$ cat src/rtl/alu_pkg.sv
// rtl/alu_pkg.sv - shared opcodes, M-unit function codes and FSM states
package alu_pkg;

  localparam int M_GROUP_BIT = 4;

  typedef enum logic [4:0] {
    OP_ADD    = 5'b00000,
    OP_SUB    = 5'b00001,
    OP_SLL    = 5'b00010,
    OP_SLT    = 5'b00011,
    OP_SLTU   = 5'b00100,
    OP_XOR    = 5'b00101,
    OP_SRL    = 5'b00110,
    OP_SRA    = 5'b00111,
    OP_OR     = 5'b01000,
    OP_AND    = 5'b01001,
    OP_MUL    = 5'b10000,
    OP_MULH   = 5'b10001,
    OP_MULHSU = 5'b10010,
    OP_MULHU  = 5'b10011,
    OP_DIV    = 5'b10100,
    OP_DIVU   = 5'b10101,
    OP_REM    = 5'b10110,
    OP_REMU   = 5'b10111
  } alu_op_e;

  // Low three bits of an M opcode, as seen by the iterative unit
  localparam logic [2:0] MD_MUL    = 3'b000;
  localparam logic [2:0] MD_MULH   = 3'b001;
  localparam logic [2:0] MD_MULHSU = 3'b010;
  localparam logic [2:0] MD_MULHU  = 3'b011;
  localparam logic [2:0] MD_DIV    = 3'b100;
  localparam logic [2:0] MD_DIVU   = 3'b101;
  localparam logic [2:0] MD_REM    = 3'b110;
  localparam logic [2:0] MD_REMU   = 3'b111;

  typedef enum logic [1:0] {
    IDLE  = 2'b00,
    CALC  = 2'b01,
    FIXUP = 2'b10,
    DONE  = 2'b11
  } muldiv_state_e;

  // 11xxx codes alias to plain mul
  function automatic logic [2:0] md_func(input logic [4:0] ctrl);
    return ctrl[3] ? MD_MUL : ctrl[2:0];
  endfunction

endpackage

$ cat src/rtl/alu_muldiv_if.sv
// rtl/alu_muldiv_if.sv - operand/control/result bundle between pipeline and execute ALU
interface alu_muldiv_if #(
  parameter int DATA_WIDTH     = 32,
  parameter int ALU_CTRL_WIDTH = 5
) ();

  logic [DATA_WIDTH-1:0]     SrcA;
  logic [DATA_WIDTH-1:0]     SrcB;
  logic [ALU_CTRL_WIDTH-1:0] ALUControl;
  logic                      Start;
  logic [DATA_WIDTH-1:0]     ALUResult;
  logic                      Zero;
  logic                      Busy;
  logic                      Done;

  modport master (
    output SrcA, SrcB, ALUControl, Start,
    input  ALUResult, Zero, Busy, Done
  );

  modport slave (
    input  SrcA, SrcB, ALUControl, Start,
    output ALUResult, Zero, Busy, Done
  );

endinterface

$ cat src/rtl/muldiv_iter.sv
// rtl/muldiv_iter.sv - radix-2 iterative multiply/divide unit with sign fixup
module muldiv_iter
  import alu_pkg::*;
#(
  parameter int DATA_WIDTH = 32
) (
  input  logic                  clk,
  input  logic                  rst,
  input  logic                  start,
  input  logic [2:0]            func,
  input  logic [DATA_WIDTH-1:0] src_a,
  input  logic [DATA_WIDTH-1:0] src_b,
  output logic [DATA_WIDTH-1:0] result,
  output logic                  busy,
  output logic                  done
);

  localparam int W  = DATA_WIDTH;
  localparam int CW = $clog2(DATA_WIDTH + 1);
  localparam logic [CW-1:0] CNT_LOAD = CW'(DATA_WIDTH);
  localparam logic [CW-1:0] CNT_ONE  = CW'(1);
  localparam logic [W-1:0]  MOST_NEG = {1'b1, {(W-1){1'b0}}};

  muldiv_state_e state, state_nx;
  logic          capture;

  logic [CW-1:0] cnt;
  logic [2:0]    func_q;
  logic [W-1:0]  opnd_q;      // multiplicand or divisor magnitude
  logic [W-1:0]  hi_q;        // product high half / partial remainder
  logic [W-1:0]  lo_q;        // multiplier->product low half / dividend->quotient
  logic [W-1:0]  dividend_q;  // raw SrcA, returned as remainder on divide by zero
  logic          neg_q;       // product/quotient must be negated
  logic          neg_rem_q;   // remainder takes the dividend's sign
  logic          dz_q;
  logic          ovf_q;

  logic          is_div;
  logic          signed_a;
  logic          signed_b;
  logic          sa;
  logic          sb;
  logic [W-1:0]  mag_a;
  logic [W-1:0]  mag_b;

  assign is_div   = func[2];
  assign signed_a = (func == MD_MULH) || (func == MD_MULHSU) ||
                    (func == MD_DIV)  || (func == MD_REM);
  assign signed_b = (func == MD_MULH) || (func == MD_DIV) || (func == MD_REM);
  assign sa       = signed_a & src_a[W-1];
  assign sb       = signed_b & src_b[W-1];
  assign mag_a    = sa ? (~src_a + 1'b1) : src_a;
  assign mag_b    = sb ? (~src_b + 1'b1) : src_b;

  logic [W:0]     add_sum;
  logic [W:0]     trial;
  logic [2*W-1:0] prod_s;
  logic [W-1:0]   quo_s;
  logic [W-1:0]   rem_s;
  logic [W-1:0]   fix_res;

  assign add_sum = {1'b0, hi_q} + (lo_q[0] ? {1'b0, opnd_q} : {(W+1){1'b0}});
  assign trial   = {hi_q, lo_q[W-1]} - {1'b0, opnd_q};
  assign prod_s  = neg_q ? (~{hi_q, lo_q} + 1'b1) : {hi_q, lo_q};
  assign quo_s   = neg_q ? (~lo_q + 1'b1) : lo_q;
  assign rem_s   = neg_rem_q ? (~hi_q + 1'b1) : hi_q;

  // Final result selection: half select, sign correction, special-case override
  always_comb begin
    fix_res = prod_s[W-1:0];
    case (func_q)
      MD_MUL:                       fix_res = prod_s[W-1:0];
      MD_MULH, MD_MULHSU, MD_MULHU: fix_res = prod_s[2*W-1:W];
      MD_DIV, MD_DIVU: begin
        if (dz_q)       fix_res = {W{1'b1}};
        else if (ovf_q) fix_res = MOST_NEG;
        else            fix_res = quo_s;
      end
      default: begin
        if (dz_q)       fix_res = dividend_q;
        else if (ovf_q) fix_res = {W{1'b0}};
        else            fix_res = rem_s;
      end
    endcase
  end

  // State register
  always_ff @(posedge clk or posedge rst) begin
    if (rst) state <= IDLE;
    else     state <= state_nx;
  end

  // Next state; launches are accepted only from IDLE or DONE
  always_comb begin
    state_nx = state;
    capture  = 1'b0;
    case (state)
      IDLE: begin
        if (start) begin
          capture  = 1'b1;
          state_nx = CALC;
        end
      end
      CALC: begin
        if (cnt == CNT_ONE) state_nx = FIXUP;
      end
      FIXUP: state_nx = DONE;
      DONE: begin
        if (start) begin
          capture  = 1'b1;
          state_nx = CALC;
        end else begin
          state_nx = IDLE;
        end
      end
      default: state_nx = IDLE;
    endcase
  end

  assign busy = (state == CALC) || (state == FIXUP);
  assign done = (state == DONE);

  // Operand capture, one shift-add / shift-subtract step per CALC cycle, result write in FIXUP
  always_ff @(posedge clk or posedge rst) begin
    if (rst) begin
      cnt        <= '0;
      func_q     <= MD_MUL;
      opnd_q     <= '0;
      hi_q       <= '0;
      lo_q       <= '0;
      dividend_q <= '0;
      neg_q      <= 1'b0;
      neg_rem_q  <= 1'b0;
      dz_q       <= 1'b0;
      ovf_q      <= 1'b0;
      result     <= '0;
    end else if (capture) begin
      cnt        <= CNT_LOAD;
      func_q     <= func;
      opnd_q     <= is_div ? mag_b : mag_a;
      hi_q       <= '0;
      lo_q       <= is_div ? mag_a : mag_b;
      dividend_q <= src_a;
      neg_q      <= sa ^ sb;
      neg_rem_q  <= sa;
      dz_q       <= is_div && (src_b == '0);
      ovf_q      <= is_div && signed_a && (src_a == MOST_NEG) && (src_b == {W{1'b1}});
    end else if (state == CALC) begin
      cnt <= cnt - CNT_ONE;
      if (func_q[2]) begin
        if (!trial[W]) begin
          hi_q <= trial[W-1:0];
          lo_q <= {lo_q[W-2:0], 1'b1};
        end else begin
          hi_q <= {hi_q[W-2:0], lo_q[W-1]};
          lo_q <= {lo_q[W-2:0], 1'b0};
        end
      end else begin
        hi_q <= add_sum[W:1];
        lo_q <= {add_sum[0], lo_q[W-1:1]};
      end
    end else if (state == FIXUP) begin
      result <= fix_res;
    end
  end

endmodule

$ cat src/rtl/alu_muldiv.sv
// rtl/alu_muldiv.sv - execute-stage ALU: combinational base ops plus iterative M unit
module alu_muldiv
  import alu_pkg::*;
#(
  parameter int DATA_WIDTH     = 32,
  parameter int ALU_CTRL_WIDTH = 5,
  parameter int SHIFT_WIDTH    = $clog2(DATA_WIDTH)
) (
  input  logic        clk,
  input  logic        rst,
  alu_muldiv_if.slave bus
);

  logic [4:0]             op;
  logic                   m_group;
  logic [SHIFT_WIDTH-1:0] shamt;
  logic [DATA_WIDTH-1:0]  base_res;
  logic [DATA_WIDTH-1:0]  m_res;
  logic [DATA_WIDTH-1:0]  alu_res;
  logic                   m_busy;
  logic                   m_done;

  assign op      = bus.ALUControl[4:0];
  assign m_group = bus.ALUControl[M_GROUP_BIT];
  assign shamt   = bus.SrcB[SHIFT_WIDTH-1:0];

  // Single-cycle base group; unlisted codes fall back to add
  always_comb begin
    base_res = bus.SrcA + bus.SrcB;
    case (op)
      OP_ADD:  base_res = bus.SrcA + bus.SrcB;
      OP_SUB:  base_res = bus.SrcA - bus.SrcB;
      OP_SLL:  base_res = bus.SrcA << shamt;
      OP_SLT:  base_res = {{(DATA_WIDTH-1){1'b0}}, ($signed(bus.SrcA) < $signed(bus.SrcB))};
      OP_SLTU: base_res = {{(DATA_WIDTH-1){1'b0}}, (bus.SrcA < bus.SrcB)};
      OP_XOR:  base_res = bus.SrcA ^ bus.SrcB;
      OP_SRL:  base_res = bus.SrcA >> shamt;
      OP_SRA:  base_res = $signed(bus.SrcA) >>> shamt;
      OP_OR:   base_res = bus.SrcA | bus.SrcB;
      OP_AND:  base_res = bus.SrcA & bus.SrcB;
      default: base_res = bus.SrcA + bus.SrcB;
    endcase
  end

  muldiv_iter #(
    .DATA_WIDTH (DATA_WIDTH)
  ) u_muldiv (
    .clk    (clk),
    .rst    (rst),
    .start  (bus.Start & m_group),
    .func   (md_func(op)),
    .src_a  (bus.SrcA),
    .src_b  (bus.SrcB),
    .result (m_res),
    .busy   (m_busy),
    .done   (m_done)
  );

  assign alu_res       = m_group ? m_res : base_res;
  assign bus.ALUResult = alu_res;
  assign bus.Zero      = (alu_res == '0);
  assign bus.Busy      = m_busy;
  assign bus.Done      = m_done;

endmodule

$ cat src/flat_wrapper.sv
// flat-port wrapper written by rule: the top's interface ports become plain ports
module alu_muldiv_flat import alu_pkg::*;
#(
  parameter int DATA_WIDTH     = 32,
  parameter int ALU_CTRL_WIDTH = 5,
  parameter int SHIFT_WIDTH    = $clog2(DATA_WIDTH)
)
  (clk, rst, bus_SrcA, bus_SrcB, bus_ALUControl, bus_Start, bus_ALUResult, bus_Zero, bus_Busy, bus_Done);
  alu_muldiv_if #(.DATA_WIDTH(DATA_WIDTH), .ALU_CTRL_WIDTH(ALU_CTRL_WIDTH)) bus_i ();
  input  logic clk;
  input  logic rst;
  input wire logic [$bits(bus_i.SrcA)-1:0] bus_SrcA;
  input wire logic [$bits(bus_i.SrcB)-1:0] bus_SrcB;
  input wire logic [$bits(bus_i.ALUControl)-1:0] bus_ALUControl;
  input wire logic [$bits(bus_i.Start)-1:0] bus_Start;
  output wire logic [$bits(bus_i.ALUResult)-1:0] bus_ALUResult;
  output wire logic [$bits(bus_i.Zero)-1:0] bus_Zero;
  output wire logic [$bits(bus_i.Busy)-1:0] bus_Busy;
  output wire logic [$bits(bus_i.Done)-1:0] bus_Done;
  assign bus_i.SrcA = bus_SrcA;
  assign bus_i.SrcB = bus_SrcB;
  assign bus_i.ALUControl = bus_ALUControl;
  assign bus_i.Start = bus_Start;
  assign bus_ALUResult = bus_i.ALUResult;
  assign bus_Zero = bus_i.Zero;
  assign bus_Busy = bus_i.Busy;
  assign bus_Done = bus_i.Done;
  alu_muldiv #(.DATA_WIDTH(DATA_WIDTH), .ALU_CTRL_WIDTH(ALU_CTRL_WIDTH), .SHIFT_WIDTH(SHIFT_WIDTH)) u_core (.clk(clk), .rst(rst), .bus(bus_i));
endmodule
$ cat config.mk
export PLATFORM = asap7
export DESIGN_NAME = alu_muldiv_flat
export DESIGN_NICKNAME = d
export VERILOG_FILES = /design/src/rtl/alu_pkg.sv /design/src/rtl/alu_muldiv_if.sv /design/src/rtl/muldiv_iter.sv /design/src/rtl/alu_muldiv.sv /design/src/flat_wrapper.sv
export SDC_FILE = /design/constraint.sdc
export NUM_CORES = 1
export LEC_CHECK = 0
export ABC_CLOCK_PERIOD_IN_PS = 1220
export BUFFER_PORTS_ARGS = -buffer_cell BUFx2_ASAP7_75t_R
export CAP_MARGIN = 20
export CORE_ASPECT_RATIO = 2
export CORE_MARGIN = 1
export CORE_UTILIZATION = 35
export CORNER = WC
export DETAILED_ROUTE_END_ITERATION = 6
export GPL_TIMING_DRIVEN = 1
export PLACE_DENSITY = 0.52
export SLEW_MARGIN = 15
export SYNTH_ARGS = -nofsm -noshare
export SYNTH_HDL_FRONTEND = slang
export SYNTH_SLANG_ARGS = --single-unit
export TNS_END_PERCENT = 5
$ cat constraint.sdc
# times in ps, capacitances in fF
create_clock -name clk -period 1220 [get_ports clk]
set_input_delay 183 -clock clk [delete_from_list [all_inputs] [get_ports clk]]
set_output_delay 183 -clock clk [all_outputs]
set_load 1 [all_outputs]
# Word level (Yosys, flattened, before mapping)
# Index checks and enable logic that the tools add are counted.
# op_classes
n_mux	32
magnitude_cmp	2
reduce_logical	20
shifts	3
add_sub_neg	10
n_eq_ne	26
n_bitwise	14
# op_table
cell	n
$mux W32	19
$pmux W32 S9	1
$add A32 B1 Y32 const B	4
$not A32 Y32	4
$pmux W32 S3	1
$add A64 B1 Y64 const B	1
$eq A32 B32 Y1 const B	2
$logic_not A32 Y1	2
$lt A32 B32 Y1	2
$mux W64	1
$not A64 Y64	1
$add A32 B32 Y33	1
$sub A33 B32 Y33	1
$add A32 B32 Y32	1
$and A32 B32 Y32	1
$or A32 B32 Y32	1
$shl A32 B5 Y32	1
$shr A32 B5 Y32	1
$sshr A32 B5 Y32	1
$sub A32 B32 Y32	1
$xor A32 B32 Y32	1
$eq A5 B3 Y1 const B	4
$eq A3 B3 Y1 const B	4
$mux W6	2
26 further kinds	49
# totals
inputBits	72
regBits	175
wordCells	119
output_inout_bits	35

# Longest topological paths before layout
# Gate-level depths: netlist of the first run.
# logic_depth
depth_word	9
ltp_mapped	22
depth_no_buf	15

# Modules after synthesis
# A second synthesis of the first run with hierarchy kept.
# unflattened
hier_cells	3939
hier_area_um2	453.205
# by_module_without_submodules
mod	area_per_inst_um2	cells_per_inst	seq_area_each_um2	n_inst
muldiv_iter	288.101	2319	66.339	1
alu_muldiv	165.104	1620	0.000	1

# Least setup slack after synthesis of the first run
# OpenSTA, ideal clock, no wires.
# synth_path
path_kind	input-to-output
from	in bus_SrcB[0]
to	out bus_Zero
arrival_ps	1096.3
stages	19
n_path_buf	5
path_slack_ps	-59.3
required_ps	1037.0
cell_sequence	BUFx2 -> BUFx2 -> BUFx2 -> BUFx2 -> BUFx2 -> AND2x2 -> FAx1 -> OR2x2 -> AO221x1 -> AO221x1 -> AND3x1 -> OR3x1 -> AND4x1 -> AO221x1 -> AND5x1 -> AND5x1 -> AND5x1 -> AND5x1 -> AND3x1
# synth_between
elab_chain_len	4
word_cells_on_any_way	13
cone_classes	2 x add/sub; 2 x order compare; 3 x shift; 2 x mux; 3 x bitwise; 1 x reduce/logical
# synth_rtl
element	line	text
from (decl)	flat_wrapper.sv:13	input wire logic [$bits(bus_i.SrcB)-1:0] bus_SrcB;
$add A32 B32 Y32 (tied with other cells)	n/a	
$pmux W32 S9 (*)	alu_muldiv.sv:30	case (op)
$mux W32 (*)	alu_muldiv.sv:59	assign alu_res = m_group ? m_res : base_res;
$logic_not A32 Y1 (*)	alu_muldiv.sv:61	assign bus.Zero = (alu_res == '0);
to (decl)	flat_wrapper.sv:17	output wire logic [$bits(bus_i.Zero)-1:0] bus_Zero;
# Mark *: on every way between the ends. The rest lies on a longest branch, timed or not.

# Worst setup path after layout of the first run
# layout_path
from	in bus_ALUControl[3]
to	out bus_Zero
# layout_between
elab_chain_len	4
word_cells_on_any_way	12
cone_classes	9 x eq/ne; 2 x mux; 1 x reduce/logical
# layout_rtl
element	line	text
from (decl)	flat_wrapper.sv:14	input wire logic [$bits(bus_i.ALUControl)-1:0] bus_ALUControl;
$eq A5 B1 Y1 (tied with other cells)	alu_muldiv.sv:30	
$pmux W32 S9 (*)	alu_muldiv.sv:30	
$mux W32 (*)	alu_muldiv.sv:59	
$logic_not A32 Y1 (*)	alu_muldiv.sv:61	
# Marked as above.

==> impl_metrics.csv, run 1 <==
group,metric,value,unit
timing,timing.final.crit_share,98.17,%
logic_synthesis,synth-seq-area-share,15.16,%
critical_path,worstPathArrival,1015,ps
clocking,clock_latency,109,ps
critical_path,cp.required,1037,ps
routing,drt-initial-drc-count,841,
clocking,cts_resized,0,
pwr,p_per_area,4359,nW/um^2
placement,io_buffers,106,
layout,antenna_cells,0,
layout,num-nets-final,3975,
critical_path,crit_path_end_kind,"primary output",
timing,min_period,1198,ps
routing,post_drt_wl_per_cell,4.102,um
logic_synthesis,synth_top_area_share,15.16,%
logic_synthesis,synthTopCellsByArea,"DFFASRHQNx1, XNOR2x2, AO21x1",
layout,drive_above_1_share,42.44,%
layout,n_fill_cell,6502,
pwr,vdd_drop_max,1.369,mV
critical_path,critPathKind,"in -> out",
logic_synthesis,synth_comb_area_leader,"compound AO/OA/AOI/OAI gates",
logic_synthesis,synth_most_common_cell,"AO21x1",
clocking,clk_pin_slew,16,ps
grt,grt_max_degree,67,
floorplan,die_y,52.01,um
timing,finalMaxSlewViolations,0,
clocking,numCtsBuffers,25,
floorplan,start_util,35.32,%
critical_path,crit_path_start_kind,"input pin",
critical_path,rrSetupSlack,250,ps
routing,drc_errors,0,
timing,tightest_slew,233.8,ps
timing,max_freq,0.8350,GHz
grt,gr-total-overflow,0,
hold_path,hold-path-cell-count,1,
routing,ant_nets,0,
routing,first_pass_iters,4,
floorplan,pin_count,107,
placement,placed_area,450.5,sq um
critical_path,timing.rr.start,"u_core.u_muldiv.hi_q[0]",
routing,wl_m3,10100,um
layout,final_area,461.2,sq um
run,maxCapViolations,0,
clocking,htree_levels,4,
pwr,power,2.011,mW
logic_synthesis,synth-compound-area-share,36.15,%
critical_path,crit_fanout,12,
placement,place_hpwl,14490,um
logic_synthesis,netlist_area,437.7,sq um
logic_synthesis,synth_cell_type_count,43,
layout,syn_to_final_growth,5.369,%
timing,slew_headroom,26.93,%
floorplan,rows,184,
logic_synthesis,synth_commonest_cells,"AO21x1, BUFx2, OA21x2",
pwr,leakagePower,4794,nW
clocking,clkSinkCount,175,
critical_path,reg2reg_to,"u_core.u_muldiv.hi_q[28]",
logic_synthesis,synthSimpleGateAreaFrac,25.58,%
outcome,status,"finished clean",
timing,fin_worst_skew,8.291,ps
timing,setup_tns,0,ps
timing,hold_viol_final,0,
grt,first_global_vias,34013,
logic_synthesis,syn-mean-instance-area,0.1152,sq um
timing,setup_viol,0,
clocking,clock_path_buffers,3,
routing,wl_m4,878,um
timing,timing.hold.ws,89.36,ps
logic_synthesis,synthAdderAreaFrac,2.002,%
logic_synthesis,ys_ff_latch,175,
placement,gp_congestion,0.7115,
layout,fin_cells,4272,
logic_synthesis,synthCells,3800,
routing,vias_per_cell,9.130,
floorplan,core_area,1239,sq um
logic_synthesis,yosysTopAreaCell,"DFFASRHQNx1",
clocking,cts_root_buffer,"BUFx16f",
grt,grt_pass1_wl,23650,um
logic_synthesis,async_flop_share,100.0,%
logic_synthesis,synth_xor_area_share,12.83,%
clocking,postCtsSetupRepairBufs,0,
floorplan,die_area,1405,sq um
timing,rsz0062_at_grt,"no",
hold_path,hold_end,"u_core.u_muldiv.result[29]",
clocking,holdBufCountCts,0,
critical_path,r2r_cells,16,
routing,wl,17520,um
logic_synthesis,ys.flop_type,"DFFASRHQNx1",
routing,wl_m2,4636,um
logic_synthesis,yosysWarnings,1,
placement,place_inst,4237,
routing,num_vias,39003,
hold_path,hold_path.class,"reg -> reg",
floorplan,die_x,27.01,um
clocking,cts_tree,"done",
hold_path,hold_path.startpoint,"u_core.u_muldiv.result[29]",
grt,grt_usage,14.41,%
==> registers in the layout (all words and copies together) (netlist names) <==
register and flops:
u_core.u_muldiv.state 2, u_core.u_muldiv.neg_rem_q 1, u_core.u_muldiv.opnd_q 32, u_core.u_muldiv.hi_q 32, u_core.u_muldiv.ovf_q 1, u_core.u_muldiv.cnt 6
u_core.u_muldiv.dz_q 1, u_core.u_muldiv.dividend_q 32, u_core.u_muldiv.func_q 3, u_core.u_muldiv.lo_q 32, u_core.u_muldiv.neg_q 1, u_core.u_muldiv.result 32
==> worst max-delay path, cell delays in order <==
cell,delay [ps]
BUFx2,46
INVx1,73
AND4x1,66
BUFx2,54
NAND2x1,60
OR2x2,53
OA211x2,38
AND3x1,51
OA211x2,44
AO21x1,39
AND5x1,85
AND5x1,68
AND5x1,71
AND3x1,43
BUFx2,30
==> through the flow <==
step / setup slack (ps) / util, %
after floorplan: 2.005 / -
after global placement: 40.69 / 36.35
after detailed placement: 37.09 / 36.35
after CTS: 36.53 / 37.18
after global routing: 11.81 / 37.21
final: 22.38 / 37.21
==> cell families after synthesis <==
group / count (synthesis)
AO/OA/AOI/OAI: 1386
other: 1
buffers and inverters: 590
adder cells (fa/ha/maj): 64
AND/OR/NAND/NOR: 1234
XOR/XNOR: 350
flip-flops: 175
==> area by class of cell <==
cell class / instances / area, sq um / share of cell area (%)
flip-flops and latches: 175 / 66.34 / 14.38
clock inverters: 2 / 0.1458 / 0.03161
well taps: 368 / 10.73 / 2.327
repair buffers: 253 / 20.82 / 4.514
clock buffers: 31 / 10.09 / 2.187
inverters: 234 / 10.34 / 2.241
multi-input cells: 3034 / 335.1 / 72.66
tie cells: 175 / 7.655 / 1.660
==> report_power, final <==
group          total, mW  leakage (nW)  internal, mW  switching (mW)
Combinational       1.43          4130         0.783           0.646
Clock              0.206           224         0.142          0.0647
Sequential         0.371           438         0.242           0.129
==> worst max-delay path by stage <==
| stage | depth (start not counted) | slack, ps | startpoint | endpoint |
|---|---|---|---|---|
| after floorplan | 19 | 2 | bus_SrcB[0] | bus_Zero |
| after global placement | 17 | 41 | bus_SrcB[0] | bus_Zero |
| after detailed placement | 17 | 37 | bus_SrcB[0] | bus_Zero |
| after CTS | 17 | 37 | bus_SrcB[0] | bus_Zero |
| after global routing | 17 | 12 | bus_SrcB[0] | bus_Zero |
| final | 15 | 22 | bus_ALUControl[3] | bus_Zero |
==> metal layers <==
layer  global-route usage, %  up-vias  share of wire, %
M6                         0        2            0.0057
M1                         -    13648                 -
M3                     35.90     2244                58
M5                     9.623        4                11
M7                    0.1559        -              0.13
M2                     22.04    22526                26
M4                     1.334      579               5.0
==> cells in the final DEF (no fill, tap or decap), types with 12 or more instances in the layout <==
master       netlist  final
OR2x2            111    111
AO211x2           15     15
AO22x1            63     63
NOR2x1           133    133
XOR2x2            62     62
MAJx2             59     59
BUFx2            354    208
OAI21x1           92     92
AO222x2           21     21
OA21x2           290    290
INVx1            233    229
OR4x1             42     42
AO21x1           398    398
AND2x2           280    280
AND4x1            73     73
DFFASRHQNx1      175    175
BUFx16f            0     17
XNOR2x2          287    287
AND3x1           146    146
AO32x1            50     50
AOI22x1           12     12
OR3x1            139    139
AND5x1            23     23
OR5x1             20     20
AOI211x1          26     26
OA211x2          170    170
OA22x2            38     38
BUFx5              0     17
BUFx6f             0     16
AO221x1           62     62
OAI22x1           18     18
NAND2x1          252    252
AOI21x1           89     89
TIEHIx1            1    175
(Power assumes the default switching activity.)
==> inputs of run 2 (changes only) <==
--- a/config.mk
+++ b/config.mk
@@ -14,6 +14,7 @@
 export CORNER = WC
 export DETAILED_ROUTE_END_ITERATION = 6
 export GPL_TIMING_DRIVEN = 1
+export MAX_ROUTING_LAYER = M5
 export PLACE_DENSITY = 0.52
 export SLEW_MARGIN = 15
 export SYNTH_ARGS = -nofsm -noshare
==> run 2 against run 1 <==
The flow now finishes with violations (slew limit, setup timing). Non-clock buffer count is 9 lower. Worst setup slack lost 39 ps. Utilization fell by 0.056 points. Final cell count down 0.21%. Sequential cell count unchanged. Total power shrank 0.14%. Critical path depth stayed put. First-iteration DRC count grew 2.6%. Combinational power is essentially flat. Register-to-register slack worse by 24 ps. Sequential power increased by 1%. Clock skew is 0.30 ps lower.
==> impl_metrics.csv, run 2 (same netlist as run 1, synthesis figures left out) <==
group,metric,value,unit
grt,gr-total-overflow,0,
floorplan,rows,184,
clocking,holdBufCountCts,0,
floorplan,pin_count,107,
critical_path,worstPathArrival,1054,ps
clocking,cts_root_buffer,"BUFx16f",
grt,grt_usage,18.82,%
critical_path,cp_slowest_cell,"AND5x1",
critical_path,crit_path_start_kind,"input pin",
layout,seq_area,66.34,sq um
placement,gp_congestion,0.8379,
routing,drc_errors,0,
timing,min_period,1237,ps
critical_path,critPathKind,"in -> out",
placement,place_ws,31.81,ps
routing,wl,17510,um
critical_path,crit_top_cell,"AND5x1",
grt,first_global_vias,33938,
timing,max_freq,0.8084,GHz
floorplan,die_area,1405,sq um
floorplan,core_area,1239,sq um
pwr,p_per_area,4360,nW/um^2
outcome,status,"finished with violations",
clocking,numCtsBuffers,25,
timing,fin_worst_skew,7.990,ps
layout,layout_common_cells,"AO21x1, OA21x2, XNOR2x2, AND2x2, NAND2x1",
pwr,leakagePower,4761,nW
clocking,clkSinkCount,175,
layout,drive_above_1_share,42.62,%
layout,final_area,460.5,sq um
clocking,clock_path_buffers,3,
timing,setup_viol,1,
routing,drt-initial-drc-count,863,
critical_path,slowest_delay,74,ps
outcome,violations,"slew limit, setup timing",
routing,num_vias,38709,
layout,syn_to_final_growth,5.209,%
timing,setup_tns,-16.97,ps
routing,post_drt_wl_per_cell,4.108,um
timing,tightest_slew,327.3,ps
run,maxCapViolations,0,
placement,place_hpwl,14500,um
pwr,power,2.008,mW
critical_path,crit_fanout,64,
timing,hold_viol_final,0,
timing,timing.final.crit_share,101.4,%
placement,placed_area,449.4,sq um
timing,rsz0062_at_grt,"no",
critical_path,crit_chain,"BUFx5 -> BUFx6f -> NAND2x2 -> OA21x2 -> AO22x1 -> OA33x2 -> OR2x2 -> AND3x1 -> OA211x2 -> AND5x1 -> AND5x2 -> AND5x1 -> AND5x1 -> AND3x1 -> BUFx2",
clocking,htree_levels,4,
layout,n_fill_cell,6516,
grt,grt_pass1_wl,23800,um
timing,finalMaxSlewViolations,20,
layout,num-nets-final,3966,
routing,vias_per_cell,9.080,
grt,grt_max_degree,67,
pwr,vdd_drop_max,1.707,mV
routing,ant_nets,0,
critical_path,critPathTopFamily,"simple AND/OR/NAND/NOR gates",
layout,multi_input_area,335.9,sq um
routing,first_pass_iters,4,
layout,antenna_cells,0,
critical_path,crit_buf_inv,3,
layout,final_common_cell,"AO21x1",
clocking,clock_latency,109,ps
critical_path,crit_path_end_kind,"primary output",
clocking,clk_pin_slew,16,ps
floorplan,die_y,52.01,um
timing,setup_ws,-16.97,ps
clocking,cts_tree,"done",
timing,slew_headroom,-2.279,%
hold_path,hold_path.class,"reg -> reg",
placement,io_buffers,106,
floorplan,die_x,27.01,um
floorplan,start_util,35.32,%
critical_path,cp.required,1037,ps
==> run 2: routing by layer <==
metal	up-vias	track usage, %	wire length (um)
M7	-	-	0
M6	0	-	0
M5	0	7.779	1484
M4	454	1.149	744
M3	2145	37.46	10530
M2	22480	22.37	4750
M1	13630	-	-
==> run 2: layout make-up <==
cell class,instances,area share (%)
multi-input combinational,3034,72.94
sequential,175,14.40
timing repair buffer,244,4.261
tap,368,2.330
inverter,234,2.245
clock buffer,29,2.096
tie,175,1.662
clock inverter,4,0.06648
==> run 2: worst register-to-register path, stage delays in order (launching register included) <==
cell and delay (ps):
DFFASRHQNx1 158, OR3x1 82, FAx1 65, FAx1 82
AO21x1 48, AO221x1 57, AO211x2 43, AND3x1 39
OR4x1 66, AO21x1 47, AOI22x1 39, AO221x1 75
AO32x1 55, XOR2x2 43, AO32x1 48, AO21x1 35
==> run 2: worst paths after layout <==
path | slack [ps] | from | endpoint | depth (start not counted)
worst max-delay path | -17 | bus_SrcB[0] | bus_Zero | 15
worst min-delay path | 91 | u_core.u_muldiv.result[29] | u_core.u_muldiv.result[29] | 1
worst max register to register | 226 | u_core.u_muldiv.hi_q[0] | u_core.u_muldiv.hi_q[28] | 15
worst min register to register | 91 | u_core.u_muldiv.result[29] | u_core.u_muldiv.result[29] | 1
max in group asynchronous | 885 | rst | u_core.u_muldiv.dividend_q[2] | 5
min in group asynchronous | 108 | rst | u_core.u_muldiv.opnd_q[5] | 2
==> run 2: power breakdown <==
part,total [mW],switching [mW],internal [mW],leakage [nW]
combinational,1.43,0.644,0.783,4110
clock,0.201,0.0648,0.136,217
sequential,0.376,0.133,0.242,438
total,2.01,0.842,1.16,4760
==> run 2: repair_timing <==
action,CTS,global route
gates resized for setup,0,12
setup endpoints to repair,0,1
setup buffers,0,1
==> run 2: metrics by stage <==
step                hold WS, ps  utilization [%]  instances
CTS                       89.32            37.06       4260
global placement          88.98            36.26       4227
finish                    90.79            37.16       4263
floorplan                 79.43                -       3974
global route              90.30            37.16       4263
detailed placement        88.94            36.26       4227
==> inputs of run 3 (changes only) <==
--- a/config.mk
+++ b/config.mk
@@ -5,7 +5,7 @@
 export SDC_FILE = /design/constraint.sdc
 export NUM_CORES = 1
 export LEC_CHECK = 0
-export ABC_CLOCK_PERIOD_IN_PS = 1220
+export ABC_CLOCK_PERIOD_IN_PS = 1160
 export BUFFER_PORTS_ARGS = -buffer_cell BUFx2_ASAP7_75t_R
 export CAP_MARGIN = 20
 export CORE_ASPECT_RATIO = 2
@@ -15,7 +15,7 @@
 export DETAILED_ROUTE_END_ITERATION = 6
 export GPL_TIMING_DRIVEN = 1
 export MAX_ROUTING_LAYER = M5
-export PLACE_DENSITY = 0.52
+export PLACE_DENSITY = 0.5
 export SLEW_MARGIN = 15
 export SYNTH_ARGS = -nofsm -noshare
 export SYNTH_HDL_FRONTEND = slang
==> constraint.sdc (replaced) <==
# times in ps, capacitances in fF
create_clock -name clk -period 1160 [get_ports clk]
set_input_delay 174 -clock clk [delete_from_list [all_inputs] [get_ports clk]]
set_output_delay 174 -clock clk [all_outputs]
set_load 1 [all_outputs]
==> run 3 against run 2 <==
The run now ends clean. Routed wire length up 1.1%. Combinational power increased by 6%. Via count rose by 0.34%. Die area did not move. Total power is 5.5% higher. Worst hold slack got worse by 2.3 ps. Highest routed layer unchanged.
==> impl_metrics.csv, run 3 (same netlist as run 1, synthesis figures left out) <==
group,metric,value,unit
floorplan,start_util,35.32,%
critical_path,rrSetupSlack,159,ps
layout,num-nets-final,4036,
placement,place_ws,18.09,ps
timing,tightest_slew,278.8,ps
clocking,cts_tree,"done",
routing,vias_per_cell,8.966,
hold_path,hold_path.startpoint,"u_core.u_muldiv.result[29]",
routing,num_vias,38840,
critical_path,crit_path_end_kind,"primary output",
routing,drt-initial-drc-count,862,
routing,post_drt_wl_per_cell,4.085,um
grt,gr-total-overflow,0,
layout,antenna_cells,0,
pwr,vdd_drop_max,1.609,mV
routing,ant_nets,0,
timing,fin_worst_skew,8.778,ps
pwr,leakagePower,4851,nW
timing,finalMaxSlewViolations,0,
routing,wl_m3,10490,um
floorplan,pin_count,107,
routing,drc_errors,0,
placement,io_buffers,106,
timing,slew_headroom,12.87,%
routing,wl,17700,um
layout,final_common_cell,"AO21x1",
layout,drive_above_1_share,43.31,%
placement,gp_congestion,0.8073,
timing,min_period,1134,ps
critical_path,crit_buf_inv,3,
pwr,power,2.118,mW
timing,hold_viol_final,0,
floorplan,die_x,27.01,um
floorplan,die_area,1405,sq um
clocking,holdBufCountCts,0,
timing,timing.hold.ws,88.48,ps
critical_path,cp_slowest_cell,"AOI211x1",
grt,grt_pass1_wl,23970,um
clocking,htree_levels,4,
critical_path,critPathTopFamily,"compound AO/OA/AOI/OAI gates",
routing,wl_m2,4849,um
pwr,p_per_area,4550,nW/um^2
placement,place_hpwl,14810,um
hold_path,hold_end,"u_core.u_muldiv.result[29]",
critical_path,reg2reg_to,"u_core.u_muldiv.hi_q[28]",
layout,fin_cells,4332,
critical_path,worstPathArrival,960,ps
critical_path,crit_fanout,4,
floorplan,die_y,52.01,um
timing,rsz0062_at_grt,"no",
critical_path,timing.rr.start,"u_core.u_muldiv.lo_q[0]",
routing,wl_m4,701,um
critical_path,r2r_cells,13,
layout,post-route-util,37.55,%
timing,setup_tns,0,ps
critical_path,slowest_delay,73,ps
timing,setup_viol,0,
clocking,clock_latency,109,ps
critical_path,crit_path_start_kind,"input pin",
timing,timing.final.crit_share,97.80,%
clocking,cts_root_buffer,"BUFx16f",
floorplan,rows,184,
clocking,clk_pin_slew,19,ps
placement,place_inst,4300,
clocking,clkSinkCount,175,
outcome,status,"finished clean",
run,maxCapViolations,0,
critical_path,critPathKind,"in -> out",
grt,first_global_vias,34367,
routing,first_pass_iters,7,
clocking,clock_path_buffers,3,
timing,max_freq,0.8815,GHz
floorplan,core_area,1239,sq um
critical_path,crit_top_cell,"AO221x1",
grt,grt_usage,18.96,%
layout,layout_common_cells,"AO21x1, OA21x2, XNOR2x2, AND2x2, BUFx2",
placement,placed_area,455.3,sq um
layout,final_area,465.4,sq um
timing,setup_ws,25.54,ps
layout,syn_to_final_growth,6.309,%
grt,grt_max_degree,62,
hold_path,hold-path-cell-count,1,
clocking,postCtsSetupRepairBufs,0,
hold_path,hold_path.class,"reg -> reg",
clocking,numCtsBuffers,25,
critical_path,crit_chain,"BUFx2 -> INVx1 -> AND2x4 -> FAx1 -> AND2x2 -> AO221x1 -> AO221x1 -> AND4x1 -> AOI211x1 -> OA21x2 -> OA21x2 -> OA211x2 -> AO221x1 -> AND5x1 -> AND5x1 -> AND3x1 -> BUFx2",
critical_path,cp.required,986,ps
-- run 3: routing by layer --
metal | track usage, % | share of wire, %
M2 | 22.47 | 27
M3 | 37.36 | 59
M4 | 0.9380 | 4.0
M5 | 8.626 | 9.3
M6 | - | 0
M7 | - | 0
-- run 3: worst max-delay path by stage --
stage | from | endpoint | slack, ps | cells after the start
6_report | bus_SrcA[0] | bus_Zero | 26 | 17
5_1_grt | bus_SrcA[0] | bus_Zero | 5 | 18
4_1_cts | bus_SrcA[0] | bus_Zero | 18 | 18
3_5_place_dp | bus_SrcA[0] | bus_Zero | 18 | 18
3_3_place_gp | bus_SrcA[0] | bus_Zero | 17 | 18
2_1_floorplan | bus_SrcB[0] | bus_Zero | -3 | 19
-- run 3: power breakdown --
group	internal [mW]	total (mW)	leakage [nW]	switching, mW
logic	0.829	1.51	4200	0.680
registers	0.254	0.393	438	0.138
clock network	0.144	0.212	217	0.0678
total	1.23	2.12	4850	0.886
-- run 3: what timing repair did --
item / CTS / global route
resized for setup: 0 / 1
endpoints found under the setup margin: 0 / 1
endpoints found under the hold margin: 0 / 0
-- run 3: final cells by class --
cell class / count / area (sq um)
clock buffers: 30 / 9.710
clock inverters: 2 / 0.1750
fillers: 6593 / 774.1
inverters: 234 / 10.32
multi-input cells: 3034 / 335.4
flip-flops and latches: 175 / 66.34
well taps: 368 / 10.73
tie cells: 175 / 7.655
repair buffers: 314 / 25.06
